[config.mk]
export PLATFORM = asap7
export DESIGN_NAME = memif_arb2
export DESIGN_NICKNAME = d
export VERILOG_FILES = /design/src/rtl/memif_pkg.sv /design/src/rtl/memif_rr_arb2.sv /design/src/rtl/memif_arb2.sv
export SDC_FILE = /design/constraint.sdc
export NUM_CORES = 1
export LEC_CHECK = 0
export ABC_AREA = 1
export BUFFER_PORTS_ARGS = -buffer_cell BUFx2_ASAP7_75t_R
export CORE_ASPECT_RATIO = 0.8
export CORE_MARGIN = 3
export CORE_UTILIZATION = 54
export CORNER = BC
export CTS_CLUSTER_SIZE = 8
export DETAILED_ROUTE_END_ITERATION = 10
export GPL_TIMING_DRIVEN = 0
export PLACE_DENSITY = 0.88
export SLEW_MARGIN = 10
export SYNTH_ARGS = -nofsm -noshare
export SYNTH_HDL_FRONTEND = slang
export SYNTH_SLANG_ARGS = --single-unit
[constraint.sdc]
# times in ps, capacitances in fF
create_clock -name ref_clk -period 540 [get_ports ref_clk]
set_input_delay 108 -clock ref_clk [delete_from_list [all_inputs] [get_ports ref_clk]]
set_output_delay 108 -clock ref_clk [all_outputs]
set_load 1 [all_outputs]
[src/rtl/memif_pkg.sv]
// Shared widths, burst limit and sequencer state encoding for the SDRAM local-port arbiter.
package memif_pkg;

    localparam int unsigned DEF_ADDR_W  = 24;
    localparam int unsigned DEF_DATA_W  = 16;
    localparam int unsigned DEF_BURST_W = 4;
    localparam int unsigned MAX_BURST   = 8;

    typedef enum logic [2:0] {
        ST_INIT    = 3'd0,
        ST_IDLE    = 3'd1,
        ST_WR      = 3'd2,
        ST_RD_CMD  = 3'd3,
        ST_RD_WAIT = 3'd4
    } state_t;

endpackage

[src/rtl/memif_rr_arb2.sv]
// Two-way round-robin pick; the pointer remembers the last winner so a contested pick alternates.
module memif_rr_arb2 (
    input  logic       ref_clk,
    input  logic       reset,
    input  logic [1:0] req,
    input  logic       advance,
    output logic       gnt_any_c,
    output logic       gnt_sel_c
);

    logic last_q;

    // Both requesting: the side not served last wins; otherwise whoever is asking.
    always_comb begin
        gnt_any_c = |req;
        gnt_sel_c = (&req) ? ~last_q : req[1];
    end

    // Reset to 1 so requester 0 wins the first contested pick.
    always_ff @(posedge ref_clk or posedge reset) begin
        if (reset) begin
            last_q <= 1'b1;
        end else if (advance && gnt_any_c) begin
            last_q <= gnt_sel_c;
        end
    end

endmodule

[src/rtl/memif_arb2.sv]
// Two-requester burst arbiter/sequencer in front of the SDRAM controller local port.
// One whole burst in flight at a time; read data is steered back to the burst owner.
module memif_arb2
    import memif_pkg::*;
#(
    parameter int unsigned ADDR_W  = DEF_ADDR_W,
    parameter int unsigned DATA_W  = DEF_DATA_W,
    parameter int unsigned BURST_W = DEF_BURST_W
) (
    input  logic                  ref_clk,
    input  logic                  reset,
    input  logic                  local_init_done,

    input  logic                  rq0_req,
    input  logic                  rq0_we,
    input  logic [ADDR_W-1:0]     rq0_addr,
    input  logic [BURST_W-1:0]    rq0_len,
    input  logic [DATA_W-1:0]     rq0_wdata,
    output logic                  rq0_gnt,
    output logic                  rq0_wdata_rd,
    output logic [DATA_W-1:0]     rq0_rdata,
    output logic                  rq0_rdata_valid,
    output logic                  rq0_done,

    input  logic                  rq1_req,
    input  logic                  rq1_we,
    input  logic [ADDR_W-1:0]     rq1_addr,
    input  logic [BURST_W-1:0]    rq1_len,
    input  logic [DATA_W-1:0]     rq1_wdata,
    output logic                  rq1_gnt,
    output logic                  rq1_wdata_rd,
    output logic [DATA_W-1:0]     rq1_rdata,
    output logic                  rq1_rdata_valid,
    output logic                  rq1_done,

    input  logic                  avl_ready,
    output logic                  avl_write_req,
    output logic                  avl_read_req,
    output logic                  avl_burstbegin,
    output logic [ADDR_W-1:0]     avl_addr,
    output logic [BURST_W-1:0]    avl_size,
    output logic [DATA_W-1:0]     avl_wdata,
    output logic [DATA_W/8-1:0]   avl_be,
    input  logic [DATA_W-1:0]     avl_rdata,
    input  logic                  avl_rdata_valid,
    output logic                  err
);

    localparam int unsigned BE_W = DATA_W / 8;

    state_t               state_q, state_d;
    logic                 owner_q;
    logic [BURST_W-1:0]   len_m1_q;
    logic [BURST_W-1:0]   beat_q;

    logic                 gnt_any_c, gnt_sel_c;
    logic                 grant_c;
    logic                 sel_we_c;
    logic [ADDR_W-1:0]    sel_addr_c;
    logic [BURST_W-1:0]   sel_len_c, sel_len_m1_c;
    logic                 wr_xfer_c, rd_beat_c, last_beat_c, fin_c;

    memif_rr_arb2 u_rr (
        .ref_clk   (ref_clk),
        .reset     (reset),
        .req       ({rq1_req, rq0_req}),
        .advance   (state_q == ST_IDLE),
        .gnt_any_c (gnt_any_c),
        .gnt_sel_c (gnt_sel_c)
    );

    // Winner's request fields, with the burst length normalised to 1..MAX_BURST.
    always_comb begin
        sel_we_c   = gnt_sel_c ? rq1_we   : rq0_we;
        sel_addr_c = gnt_sel_c ? rq1_addr : rq0_addr;
        sel_len_c  = gnt_sel_c ? rq1_len  : rq0_len;
        if (sel_len_c == '0) begin
            sel_len_m1_c = '0;
        end else if (sel_len_c > BURST_W'(MAX_BURST)) begin
            sel_len_m1_c = BURST_W'(MAX_BURST - 1);
        end else begin
            sel_len_m1_c = sel_len_c - BURST_W'(1);
        end
    end

    always_comb begin
        grant_c     = (state_q == ST_IDLE) && gnt_any_c;
        wr_xfer_c   = avl_write_req && avl_ready;
        rd_beat_c   = (state_q == ST_RD_WAIT) && avl_rdata_valid;
        last_beat_c = (beat_q == len_m1_q);
        fin_c       = (wr_xfer_c || rd_beat_c) && last_beat_c;
    end

    always_ff @(posedge ref_clk or posedge reset) begin
        if (reset) begin
            state_q <= ST_INIT;
        end else begin
            state_q <= state_d;
        end
    end

    always_comb begin
        state_d = state_q;
        case (state_q)
            ST_INIT:    if (local_init_done)                  state_d = ST_IDLE;
            ST_IDLE:    if (gnt_any_c)                        state_d = sel_we_c ? ST_WR : ST_RD_CMD;
            ST_WR:      if (wr_xfer_c && last_beat_c)         state_d = ST_IDLE;
            ST_RD_CMD:  if (avl_ready)                        state_d = ST_RD_WAIT;
            ST_RD_WAIT: if (avl_rdata_valid && last_beat_c)   state_d = ST_IDLE;
            default:                                          state_d = ST_INIT;
        endcase
    end

    // Registered command/response outputs, burst context and beat counting.
    always_ff @(posedge ref_clk or posedge reset) begin
        if (reset) begin
            owner_q         <= 1'b0;
            len_m1_q        <= '0;
            beat_q          <= '0;
            rq0_gnt         <= 1'b0;
            rq1_gnt         <= 1'b0;
            rq0_done        <= 1'b0;
            rq1_done        <= 1'b0;
            rq0_rdata       <= '0;
            rq1_rdata       <= '0;
            rq0_rdata_valid <= 1'b0;
            rq1_rdata_valid <= 1'b0;
            avl_write_req   <= 1'b0;
            avl_read_req    <= 1'b0;
            avl_burstbegin  <= 1'b0;
            avl_addr        <= '0;
            avl_size        <= '0;
            avl_be          <= '0;
            err             <= 1'b0;
        end else begin
            rq0_gnt         <= grant_c && !gnt_sel_c;
            rq1_gnt         <= grant_c &&  gnt_sel_c;
            rq0_done        <= fin_c && !owner_q;
            rq1_done        <= fin_c &&  owner_q;
            rq0_rdata_valid <= rd_beat_c && !owner_q;
            rq1_rdata_valid <= rd_beat_c &&  owner_q;
            if (rd_beat_c && !owner_q) rq0_rdata <= avl_rdata;
            if (rd_beat_c &&  owner_q) rq1_rdata <= avl_rdata;

            // Stray read data is never forwarded, only flagged.
            err <= err || (avl_rdata_valid && (state_q != ST_RD_WAIT));

            if (grant_c) begin
                owner_q  <= gnt_sel_c;
                avl_addr <= sel_addr_c;
                len_m1_q <= sel_len_m1_c;
                avl_size <= sel_len_m1_c + BURST_W'(1);
                beat_q   <= '0;
            end else if (wr_xfer_c || rd_beat_c) begin
                beat_q   <= beat_q + BURST_W'(1);
            end else if ((state_q == ST_RD_CMD) && avl_ready) begin
                beat_q   <= '0;
            end

            avl_write_req  <= (state_d == ST_WR);
            avl_read_req   <= (state_d == ST_RD_CMD);
            avl_be         <= (state_d == ST_WR) ? {BE_W{1'b1}} : {BE_W{1'b0}};
            // Burst-begin holds until the first write beat is accepted or the read command leaves.
            avl_burstbegin <= (state_d == ST_RD_CMD) ||
                              ((state_d == ST_WR) && (grant_c || (avl_burstbegin && !wr_xfer_c)));
        end
    end

    // Write data is first-word-fall-through from the owner; popping follows the accepted beat.
    assign avl_wdata    = avl_write_req ? (owner_q ? rq1_wdata : rq0_wdata) : '0;
    assign rq0_wdata_rd = wr_xfer_c && !owner_q;
    assign rq1_wdata_rd = wr_xfer_c &&  owner_q;

endmodule
Word-level counts from Yosys, hierarchy flattened

Cells that the tools add are included.

Bits in registers: 85
Input port bits: 113

Add/subtract/negate cells: 3
Magnitude comparators: 1
Equal/unequal tests: 8
Muxes and demuxes: 19
Bitwise gates (word level): 1
Reduce and logical (&&, ||, !) cells: 30

Operator list:

| kind                                                  | count |
|---|---|
| two-way mux 16 bit                                    | 2 |
| two-way mux 24 bit                                    | 1 |
| two-way mux 4 bit                                     | 6 |
| logical AND 1 bit                                     | 18 |
| two-way mux 3 bit                                     | 5 |
| case mux 3 bit (5 select lines)                       | 1 |
| == test 3 x 2 -> 1 bit (second input constant)        | 4 |
| adder 4 x 1 -> 4 bit (second input constant)          | 2 |
| == test 4 bit                                         | 1 |
| greater-than comparator 4 bit (second input constant) | 1 |
| logical NOT 4 bit                                     | 1 |
| logical OR 1 bit                                      | 4 |
| subtractor 4 x 1 -> 4 bit (second input constant)     | 1 |
| == test 3 x 1 -> 1 bit (second input constant)        | 1 |
| == test 3 bit (second input constant)                 | 1 |
| logical NOT 1 bit                                     | 3 |
| logical NOT 3 bit                                     | 1 |
| two-way mux 1 bit                                     | 3 |
| != test 3 bit (second input constant)                 | 1 |
| nonzero test 3 bit                                    | 1 |
| two-way mux 2 bit                                     | 1 |
| AND reduction 2 bit                                   | 1 |
| OR reduction 2 bit                                    | 1 |
| NOT 1 bit                                             | 1 |

Depth between registers and ports, before layout

Gate-level depths: netlist of run 1.

Depth after elaboration: 9
Mapped depth: 8
Mapped depth without buffers: 7

By module

From an unflattened synthesis of run 1, not the netlist that was laid out.

Cell total of the unflattened synthesis: 505
Area total of the unflattened synthesis: 65.654 um^2

Modules (own cells, without submodules):

| module        | times used | cells each | area an instance (um^2) | seq. area each (um^2) |
|---|---|---|---|---|
| memif_arb2    | 1          | 494        | 64.356                  | 30.705 |
| memif_rr_arb2 | 1          | 11         | 1.298                   | 0.379 |

Least setup slack after synthesis of run 1

OpenSTA, ideal clock, no wires.

Path kind: input-to-output
Start point: input port rq1_wdata[0]
End point: output port avl_wdata[0]
Data arrival time: 136.2 ps
Data required time: 432.0 ps
Setup slack: 295.8 ps
Stages: 2
Buffers on the path: 0
Cell sequence: OA21x2 OA21x2

Longest elaborated chain between the ends: 2

Ends and longest elaborated chain:

| item                             | line              | source |
|---|---|---|
| from (decl)                      | memif_arb2.sv:29  | `input logic [DATA_W-1:0] rq1_wdata,` |
| two-way mux 16 bit (2 in series) | memif_arb2.sv:170 | `assign avl_wdata = avl_write_req ? (owner_q ? rq1_wdata : rq0_wdata) : '0;` |
| to (decl)                        | memif_arb2.sv:42  | `output logic [DATA_W-1:0] avl_wdata,` |

No other way between the ends.

Worst setup path after layout of run 1

Start point: register owner_q
End point: output port rq1_wdata_rd

Longest elaborated chain between the ends: 1

Ends and longest elaborated chain:

| item                   | line              | source |
|---|---|---|
| from (decl)            | memif_arb2.sv:52  | `logic owner_q;` |
| from (signal assigned) | memif_arb2.sv:149 | `owner_q <= gnt_sel_c;` |
| logical AND 1 bit      | memif_arb2.sv:172 | `assign rq1_wdata_rd = wr_xfer_c && owner_q;` |
| to (decl)              | memif_arb2.sv:31  | `output logic rq1_wdata_rd,` |

No other way between the ends.

==> results of run 1 <==
## sequential cells by signal (all words and copies together), names as in the netlist, 3 cells and up
name / count
state_q: 3
len_m1_q: 3
beat_q: 4
avl_addr: 24
rq0_rdata: 16
rq1_rdata: 16
avl_size: 4
## power groups by stage
| stage | sequential, mW | clock (mW) | combinational [mW] |
|---|---|---|---|
| 2_1_floorplan | 0.363 | 0 | 0.413 |
| 3_3_place_gp | 0.366 | 0 | 0.575 |
| 3_5_place_dp | 0.367 | 0 | 0.587 |
| 4_1_cts | 0.361 | 0.158 | 0.589 |
| 5_1_grt | 0.364 | 0.163 | 0.616 |
| 6_report | 0.360 | 0.157 | 0.583 |
## metal layers
metal	vias to the layer above	track usage, %
M3	495	13.7
M7	-	0
M1	1967	-
M6	0	0
M4	124	7.04
M2	2779	15.3
M5	0	5.13
## layout make-up
type                    count  area share [%]
plain buffers              28            2.85
clock buffers              11            1.54
clock inverters             5            1.10
inverters                  93            4.91
multi-input cells         242            29.4
flip-flops and latches     82            36.0
well taps                  68            2.29
tie cells                  82            4.15
repair buffers            204            17.8
## cell families after synthesis
group / share of synthesized area (%)
XOR/XNOR: 1.82
AO/OA/AOI/OAI: 21.1
other: 0.0692
flip-flops: 49.2
AND/OR/NAND/NOR: 17.3
buffers and inverters: 10.6
## how the worst min path moves through the flow
stage,start,to,slack (ps),depth (start not counted)
2_1_floorplan,err,err,36,1
3_3_place_gp,err,err,37,1
3_5_place_dp,err,err,39,1
4_1_cts,err,err,39,1
5_1_grt,err,err,40,1
6_report,err,err,39,1
## per-stage QoR
step	cells	utilization [%]	hold WS, ps	instance area (um2)	setup WS, ps
global placement	797	75.5	37.5	83.5	163
finish	815	78.2	38.9	86.4	221
global route	815	78.2	40.3	86.4	211
CTS	815	78.2	38.7	86.4	221
detailed placement	799	76.1	38.7	84.1	269
floorplan	527	-	35.9	66.8	217
## cell usage after synthesis (4+ instances only)
cell type / n
OA21x2: 35
AOI21x1: 6
INVx1: 86
AO21x1: 36
NAND2x1: 15
BUFx3: 6
INVx2: 5
AND2x2: 10
AND3x1: 62
BUFx2: 17
OAI22x1: 6
NAND2x2: 4
DFFASRHQNx1: 82
BUFx6f: 4
NOR2x1: 15
OAI21x1: 12
AO221x1: 24
## critical path: stages, from the launching register on
cell and delay, ps:
DFFASRHQNx1 41, BUFx2 23, INVx1 27, BUFx2 31, AND3x1 22, BUFx2 15
==> summary.txt, run 1 <==
Outcome
  • Status: finished, final reports clean

Detailed routing
  • Uppermost layer routed: M5
  • DR vias/cell: 6.58
  • Final WL: 1.96 mm
  • DRT Pass-1 Iters: 4
  • Wire length on M2: between 500 and 600 um
  • M3 wire len: 775 um
  • Post-DRT Antenna Nets: 0
  • Routed wl M4: between 300 and 400 um
  • 1st-iter DRT viols: between 150 and 200
  • Drc violations: 0
  • Drt wl/cell: 2.41 um
  • Via count: 5365

GRT
  • Total gr overflow: 0
  • Gr usage total: 8.22%
  • Largest net degree at the start of global routing: 39
  • Vias in the first global route: 5050
  • First-pass GRT wire length: 2.90 mm

Logic synthesis
  • Seq/Total Area, Yosys: 49.2%
  • Gate Count Post-Synth: around 450
  • Netlist Area Pre-Place: 63.2 um2
  • Top cell type's share of synthesized area: 49.2%
  • Post-synthesis area per instance: 0.142 um2
  • Ys flop type: DFFASRHQNx1
  • Register bit total from synthesis: 82
  • FFs w/ async S/R, synth: 100%
  • Yosys Warn Count: 1
  • Ranking of synthesized cells by area: DFFASRHQNx1 49%, AND3x1 8.6%, INVx1 6.0%
  • Post-synth cell types: 30
  • Synth area leader: DFFASRHQNx1

Timing
  • Relative slew slack: between 70% and 80%
  • Final period utilization: 59.1%
  • Clock Skew: 3.92 ps
  • RSZ-0062 raised after global routing: false
  • Max-slew violations: 0
  • Final hold violations: 0
  • Final setup viols: 0
  • Max Fclk: 3130 MHz
  • Post-route minimum period: 319 ps
  • Setup TNS: 0 ps
  • Worst slew pin tran: around 80 ps

Final layout
  • Storage cell area: between 30 and 40 um2
  • Multi-input gate area: 25.4 um2
  • Antenna Diode Count: 0
  • Commonest cells after routing, fill and taps aside: 219 x BUFx2, 85 x INVx1, 82 x DFFASRHQNx1, 82 x TIEHIx1, 62 x AND3x1
  • P&R area growth vs syn: 36.7%
  • Fillers: 559
  • Commonest non-fill, non-tap cell in the layout: BUFx2
  • Final nets: 855
  • Share of cells above drive strength 1: a little over two fifths

Clocking
  • CTS tree: built
  • Worst-Skew Late Latency: slightly below 50 ps
  • Sink Count: 82
  • Clk slew on worst S/H paths: 20 ps
  • TritonCTS buffer count: 9
  • PostCTS Resize Cnt: 0
  • CTS Hold Bufs: 0
  • CTS Buffer Depth: 2
  • H-Tree Depth: 3
  • Root Buffer: BUFx4
  • Post-CTS setup buffers: 0

Worst setup path
  • Flop-to-flop setup slack: 339 ps
  • Critical R2R Capture: beat_q[0]
  • Worst Reg-to-Reg Cells: 7
  • Reg2reg start: state_q[1]
  • Critical Path Start: owner_q
  • Worst setup SP type: flop
  • WS Path Type: reg2out
  • Last element of the critical path: rq1_wdata_rd
  • Critical Path Fanout Max: 10
  • CP endpoint kind: primary output
  • WP data required: 432 ps
  • Arr. time, crit path: 211 ps

Floorplan
  • Die width: 18.1 um
  • CORE AREA: about 110 um2
  • Initial core utilization: a little under three fifths
  • Ports: 203
  • Die Y: between 15 and 20 um
  • Die area: between 200 and 300 um2
  • Rows: 34

Placed design
  • Final GP Congestion: between 0.5 and 0.6
  • IO buf count: between 200 and 250
  • Post-detail-place hpwl: 1.70 mm

Pwr
  • Switching share of power: 39.3%
  • Power, Total: around 1.1 mW
  • Sw power: 432 uW
  • Sequential share of power: 32.7%
  • Static Leak: approximately 42 nW
  • Clock Power Share: 14.3%
  • Power per cell area: 12700 nW/um2
  • VDD IR max: 0.00334 V
  • Internal power: 668 uW
  • Combinational share of power: roughly 53%

Hold path
  • Worst Hold Class: reg2reg

Job
  • Max Cap Viol: 0
Note: power is estimated with default switching activity, not from simulation.
==> run 2: changes to the inputs <==
- CORE_UTILIZATION: 54 -> 45
- PLACE_DENSITY: 0.88 -> 0.78
- clock period: 540 -> 280 ps (I/O delays scaled with it)
==> summary.txt, run 2 (same netlist as run 1, synthesis figures left out) <==
Outcome
  • Status: finished, final reports clean

GRT
  • First-pass GRT wire length: 2.84 mm (-2.2%)
  • Vias in the first global route: 4996 (-1.1%)
  • Gr usage total: 7.08% (-1.1 points)
  • Largest net degree at the start of global routing: 36 (-7.7%)
  • Total gr overflow: 0 (unchanged)

Detailed routing
  • Drc violations: 0 (unchanged)
  • DR vias/cell: 6.42 (-2.5%)
  • Post-DRT Antenna Nets: 0 (unchanged)
  • Final WL: 1.95 mm (-0.61%)
  • 1st-iter DRT viols: 101 (-41%)
  • Via count: 5284 (-1.5%)
  • DRT Pass-1 Iters: 4 (unchanged)
  • Drt wl/cell: 2.37 um (-1.6%)

Worst setup path
  • Worst setup SP type: flop
  • WS Path Type: reg2out
  • Arr. time, crit path: 208 ps (-3 ps)
  • WP data required: 224 ps (-208 ps)
  • CP endpoint kind: primary output
  • Worst Reg-to-Reg Cells: 7 (unchanged)
  • Critical Path Fanout Max: 12 (+2)

Pwr
  • Power, Total: 2.10 mW (+91%)
  • Static Leak: 41.6 nW (-0.48%)
  • VDD IR max: 0.00647 V (+93%)
  • Power per cell area: 24400 nW/um2 (+92%)

Clocking
  • CTS Hold Bufs: 0 (unchanged)
  • Sink Count: 82 (unchanged)
  • Worst-Skew Late Latency: 48 ps (about the same)
  • TritonCTS buffer count: 9 (unchanged)
  • PostCTS Resize Cnt: 0 (unchanged)
  • H-Tree Depth: 3 (unchanged)
  • Post-CTS setup buffers: 0 (unchanged)
  • CTS tree: built
  • CTS Buffer Depth: 2 (unchanged)
  • Root Buffer: BUFx4
  • Clk slew on worst S/H paths: 20 ps (about the same)

Placed design
  • Post-detail-place hpwl: 1.67 mm (-1.9%)
  • Final GP Congestion: 0.563 (+0.88%)
  • Placed cell area: 84.3 um2 (+0.21%)
  • IO buf count: 202 (unchanged)

Timing
  • Max-slew violations: 0 (unchanged)
  • Final hold violations: 0 (unchanged)
  • Final period utilization: 94.4%
  • Max Fclk: 3780 MHz
  • Final setup viols: 0 (unchanged)
  • Worst slew pin tran: 121 ps (+43.1 ps)
  • Relative slew slack: 62.1% (-13 points)
  • Post-route minimum period: 264 ps
  • Clock Skew: 3.13 ps (-0.787 ps)
  • RSZ-0062 raised after global routing: false

Floorplan
  • CORE AREA: 135 um2 (+22%)
  • Die width: 19.3 um (+6.4%)
  • Ports: 203 (unchanged)
  • Rows: 38 (+12%)
  • Die area: 320 um2 (+13%)
  • Initial core utilization: 46.8% (-10 points)
  • Die Y: 16.6 um (+5.9%)

Final layout
  • Commonest cells after routing, fill and taps aside: 219 x BUFx2, 85 x INVx1, 82 x DFFASRHQNx1, 82 x TIEHIx1, 62 x AND3x1
  • Commonest non-fill, non-tap cell in the layout: BUFx2
  • Max reg flops: 24 (unchanged)
  • Design area: 86.0 um2 (-0.44%)
  • Largest Register: avl_addr
  • Antenna Diode Count: 0 (unchanged)
  • Top Registers: avl_addr (24), rq0_rdata (16), rq1_rdata (16)
  • Final nets: 855 (unchanged)
  • P&R area growth vs syn: 36.1%
  • Storage cell area: 31.1 um2 (unchanged)
  • Share of cells above drive strength 1: 42.3% (unchanged)
  • Fillers: 752 (+35%)
  • Multi-input gate area: 25.4 um2 (unchanged)

Hold path
  • Worst Hold Class: in2reg
  • Hold path cells: 2 (+1)

Job
  • Max Cap Viol: 0 (unchanged)
[run 2: stage by stage]
stage | setup TNS, ps | util (%) | cells | setup slack, ps | hold slack (ps)
floorplan | 0 | - | 527 | 8.75 | 35.9
global placement | -51.7 | 61.9 | 805 | -51.7 | 37.4
finish | 0 | 63.6 | 823 | 15.6 | 19.3
CTS | 0 | 63.6 | 823 | 15.1 | 18.1
detailed placement | 0 | 62.4 | 807 | 67.6 | 38.0
global route | 0 | 63.6 | 823 | 6.68 | 16.1
[run 2: path summary, 6_finish.rpt]
check,from,endpoint,slack [ps]
max reg2reg,state_q[2],beat_q[0],78
min in group asynchronous,reset,avl_addr[4],34
min,rq0_addr[20],avl_addr[20],19
max,avl_be[0],avl_wdata[9],16
min reg2reg,err,err,37
max in group asynchronous,reset,u_rr.last_q,172
[run 2: cell type report]
type                            instances  area share [%]
Multi-Input combinational cell        242            29.5
Sequential cell                        82            36.1
Buffer                                 28            2.86
Clock inverter                          6           0.661
Timing Repair Buffer                  204            17.8
Tie cell                               82            4.17
Tap cell                               76            2.58
Clock buffer                           10            1.34
Inverter                               93            4.93
[run 2: worst max-delay path, cell delays in order, from the launching register on]
cell	delay, ps
DFFASRHQNx1	47
INVx1	30
BUFx2	32
OA21x2	19
OA21x2	15
BUFx2	14
[run 2: per-layer routing]
layer	vias to the layer above	global-route usage, %	wire length, um
M1	1966	-	-
M2	2778	13.6	625
M3	427	11.4	745
M4	113	7.04	415
M5	0	3.55	162
M6	0	0	0
M7	-	0	0
[run 2: power by group]
part	switching, mW	internal, mW	leakage [nW]
clock network	0.170	0.117	1.35
registers	0.0811	0.614	9.02
logic	0.575	0.541	31.2
total	0.826	1.27	41.6
==> run 3: changes to the inputs <==
- ABC_AREA: 1 -> not set
- PLACE_DENSITY: 0.78 -> 0.79
==> summary.txt, run 3 <==
Outcome
  • Status: finished, final reports clean

Final layout
  • Commonest non-fill, non-tap cell in the layout: BUFx2
  • Largest Register: avl_addr
  • P&R area growth vs syn: 37.2%
  • Commonest cells after routing, fill and taps aside: 212 x BUFx2, 83 x INVx1, 82 x DFFASRHQNx1, 82 x TIEHIx1, 47 x AO21x1
  • Top Registers: avl_addr (24), rq0_rdata (16), rq1_rdata (16)
  • Storage cell area: 31.1 um2 (unchanged)
  • Multi-input gate area: 23.4 um2 (-7.9%)
  • Antenna Diode Count: 0 (unchanged)
  • Final nets: 822 (-3.9%)
  • Share of cells above drive strength 1: 52.5% (+10 points)
  • Fillers: 718 (-4.5%)
  • Max reg flops: 24 (unchanged)

Timing
  • Final WS setup: 14.9 ps (-0.713 ps)
  • Relative slew slack: 65.2% (+3.1 points)
  • Final hold violations: 0 (unchanged)
  • Max Fclk: 3770 MHz (-0.27%)
  • Final setup viols: 0 (unchanged)
  • Setup TNS: 0 ps (unchanged)
  • Post-route minimum period: 265 ps (+0.713 ps)
  • Clock Skew: 3.58 ps (+0.448 ps)
  • RSZ-0062 raised after global routing: false
  • Final period utilization: 94.7% (+0.25 points)
  • Worst slew pin tran: 111 ps (-9.89 ps)
  • Max-slew violations: 0 (unchanged)

Pwr
  • Static Leak: 41.3 nW (-0.72%)
  • Clock Power Share: 12.5% (-1.2 points)
  • VDD IR max: 0.00676 V (+4.5%)
  • Sw power: 785 uW (-5.1%)
  • Power, Total: 2.26 mW (+7.9%)
  • Switching share of power: 34.6% (-4.7 points)
  • Combinational share of power: 53.3% (about the same)
  • Internal power: 1.48 mW (+16%)
  • Power per cell area: 27100 nW/um2 (+11%)
  • Sequential share of power: 34.2% (+1.1 points)

Logic synthesis
  • Synth area leader: DFFASRHQNx1
  • Most common cell in the netlist: INVx1
  • Netlist Area Pre-Place: 60.9 um2 (-3.7%)
  • Yosys Warn Count: 1 (unchanged)
  • Post-synth cell types: 35 (+17%)
  • Post-synth top cells: 84 x INVx1, 82 x DFFASRHQNx1, 47 x AO21x1, 36 x AND2x2, 36 x OA21x2
  • Post-synthesis area per instance: 0.147 um2 (+3.5%)
  • Ys flop type: DFFASRHQNx1
  • Ranking of synthesized cells by area: DFFASRHQNx1 51%, AO222x2 6.9%, AO21x1 6.8%
  • Register bit total from synthesis: 82 (unchanged)
  • Seq/Total Area, Yosys: 51.0% (+1.9 points)
  • Gate Count Post-Synth: 415 (-7.0%)
  • Top cell type's share of synthesized area: 51.0% (+1.9 points)
  • FFs w/ async S/R, synth: 100% (unchanged)

Detailed routing
  • 1st-iter DRT viols: 122 (+21%)
  • Drc violations: 0 (unchanged)
  • Wire length on M2: 640 um (+2.4%)
  • Post-DRT Antenna Nets: 0 (unchanged)
  • Via count: 5189 (-1.8%)
  • DRT Pass-1 Iters: 4 (unchanged)
  • DR vias/cell: 6.59 (+2.6%)
  • M3 wire len: 765 um (+2.7%)
  • Routed wl M4: 279 um (-33%)
  • Final WL: 1.97 mm (+0.87%)
  • Drt wl/cell: 2.49 um (+5.4%)

Worst setup path
  • CP Cell Sequence: BUFx2, INVx1, BUFx3, AO21x1, AND2x2, BUFx2
  • CP peak stage delay: 40 ps (-7 ps)
  • Slowest cell on the critical path: DFFASRHQNx1
  • Worst path bufs/invs: 4 (+1)
  • Most frequent CP cell: BUFx2
  • Critical Path Fanout Max: 19 (+7)
  • WP data required: 224 ps (about the same)
  • Arr. time, crit path: 209 ps (about the same)
  • WS Path Type: reg2out
  • Cell family with most CP delay: buffers and inverters
  • Worst setup SP type: flop
  • CP endpoint kind: primary output

Hold path
  • Worst Hold Class: in2reg

Floorplan
  • CORE AREA: 129 um2 (-4.2%)
  • Rows: 37 (-2.6%)
  • Die width: 19.0 um (-1.3%)
  • Die Y: 16.4 um (-1.2%)
  • Die area: 312 um2 (-2.4%)
  • Initial core utilization: 47.0% (+0.27 points)
  • Ports: 203 (unchanged)

Clocking
  • TritonCTS buffer count: 9 (unchanged)
  • Root Buffer: BUFx4
  • H-Tree Depth: 3 (unchanged)
  • CTS Buffer Depth: 2 (unchanged)
  • Sink Count: 82 (unchanged)
  • Post-CTS setup buffers: 0 (unchanged)
  • Clk slew on worst S/H paths: 22 ps (about the same)
  • CTS tree: built
  • Worst-Skew Late Latency: 49 ps (about the same)
  • CTS Hold Bufs: 0 (unchanged)

GRT
  • Vias in the first global route: 4836 (-3.2%)
  • GRT busiest layer: M2
  • First-pass GRT wire length: 2.83 mm (-0.32%)
  • GRT M4 Usage: 4.67% (-2.4 points)
  • Largest net degree at the start of global routing: 30 (-17%)
  • Gr usage total: 7.38% (+0.30 points)
  • M3 GRT Util: 12.4% (+0.97 points)
  • GR Layer Usage M2: 13.8% (+0.21 points)
  • Total gr overflow: 0 (unchanged)

Placed design
  • IO buf count: 201 (-0.50%)
  • Pre-CTS setup slack: 44.6 ps (-22.9 ps)
  • Final GP Congestion: 0.565 (+0.44%)
  • Post-detail-place hpwl: 1.68 mm (+0.50%)

Job
  • Max Cap Viol: 0 (unchanged)
## run 3: cell types whose count changed in the layout (fill, tap and decap cells not counted), sizes merged, moves of 6 or more
| cell | before | now |
|---|---|---|
| OAI21 | 12 | 4 |
| AO222 | 0 | 24 |
| AND3 | 63 | 11 |
| NAND2 | 19 | 6 |
| OR2 | 1 | 18 |
| AO21 | 36 | 47 |
| INV | 99 | 91 |
| AND2 | 10 | 38 |
| NOR2 | 18 | 4 |
| OAI22 | 6 | 0 |
| AO221 | 24 | 1 |
## run 3: per-stage QoR
step / area, um2 / hold WS (ps) / std cells / utilization [%]
after global routing: 83.6 / 17.1 / 788 / 64.5
after detailed placement: 81.9 / 40.0 / 773 / 63.3
after floorplan: 64.4 / 38.4 / 496 / -
after CTS: 83.6 / 19.0 / 788 / 64.5
final: 83.6 / 20.2 / 788 / 64.5
after global placement: 81.3 / 40.0 / 771 / 62.8
## run 3: worst register-to-register path: stages (launching register included)
cell,delay (ps)
DFFASRHQNx1,60
INVx1,24
AND3x1,24
BUFx6f,17
NAND2x2,17
INVx3,18
BUFx4f,21
OA21x2,20
## run 3: final cells by class
class	instances	share of cell area, %
plain buffers	26	3.02
clock buffers	11	1.52
clock inverters	5	0.541
inverters	86	4.57
multi-input cells	219	28.0
flip-flops and latches	82	37.2
well taps	74	2.58
tie cells	82	4.29
repair buffers	203	18.3
## run 3: timing repair
| action | 4_1_cts | 5_1_grt |
|---|---|---|
| gates resized for setup | 0 | 1 |
| endpoints found under the setup margin | 7 | 9 |
| pin swaps | 0 | 0 |
| endpoints found under the hold margin | 0 | 0 |
## run 3: worst paths after layout
check / start / end / slack (ps) / cells past startpoint
setup reg to reg: state_q[2] / rq1_rdata[12] / 65 / 7
hold reg to reg: len_m1_q[0] / len_m1_q[0] / 40 / 1
max in group asynchronous: reset / u_rr.last_q / 175 / 3
hold / removal: rq0_addr[13] / avl_addr[13] / 20 / 2
setup / recovery: owner_q / avl_wdata[8] / 15 / 6
min in group asynchronous: reset / avl_addr[3] / 24 / 2
## run 3: routing by layer
metal  up-vias  share of wire [%]
M1        1888                  -
M5           2                 14
M3         430                 39
M2        2725                 33
M4         144                 14
M7           -                  0
M6           0                  0
## run 3: logic make-up (layout without fill, tap and decap cells)
group | count (synthesis) | in the layout | synth area share, %
and+or+nand+nor | 85 | 85 | 12.8
other | 1 | 82 | 0.0718
AOI/OAI and AO/OA | 131 | 131 | 24.8
xor gates and xnor gates | 3 | 3 | 0.790
buffers and inverters | 113 | 331 | 10.5
DFF | 82 | 82 | 51.0
## run 3: power groups by stage
stage | sequential (mW) | clock [mW] | combinational (mW)
final | 0.773 | 0.283 | 1.21
after global routing | 0.782 | 0.299 | 1.27
after CTS | 0.775 | 0.286 | 1.22
after detailed placement | 0.788 | 0 | 1.22
after global placement | 0.789 | 0 | 1.20
after floorplan | 0.781 | 0 | 0.850
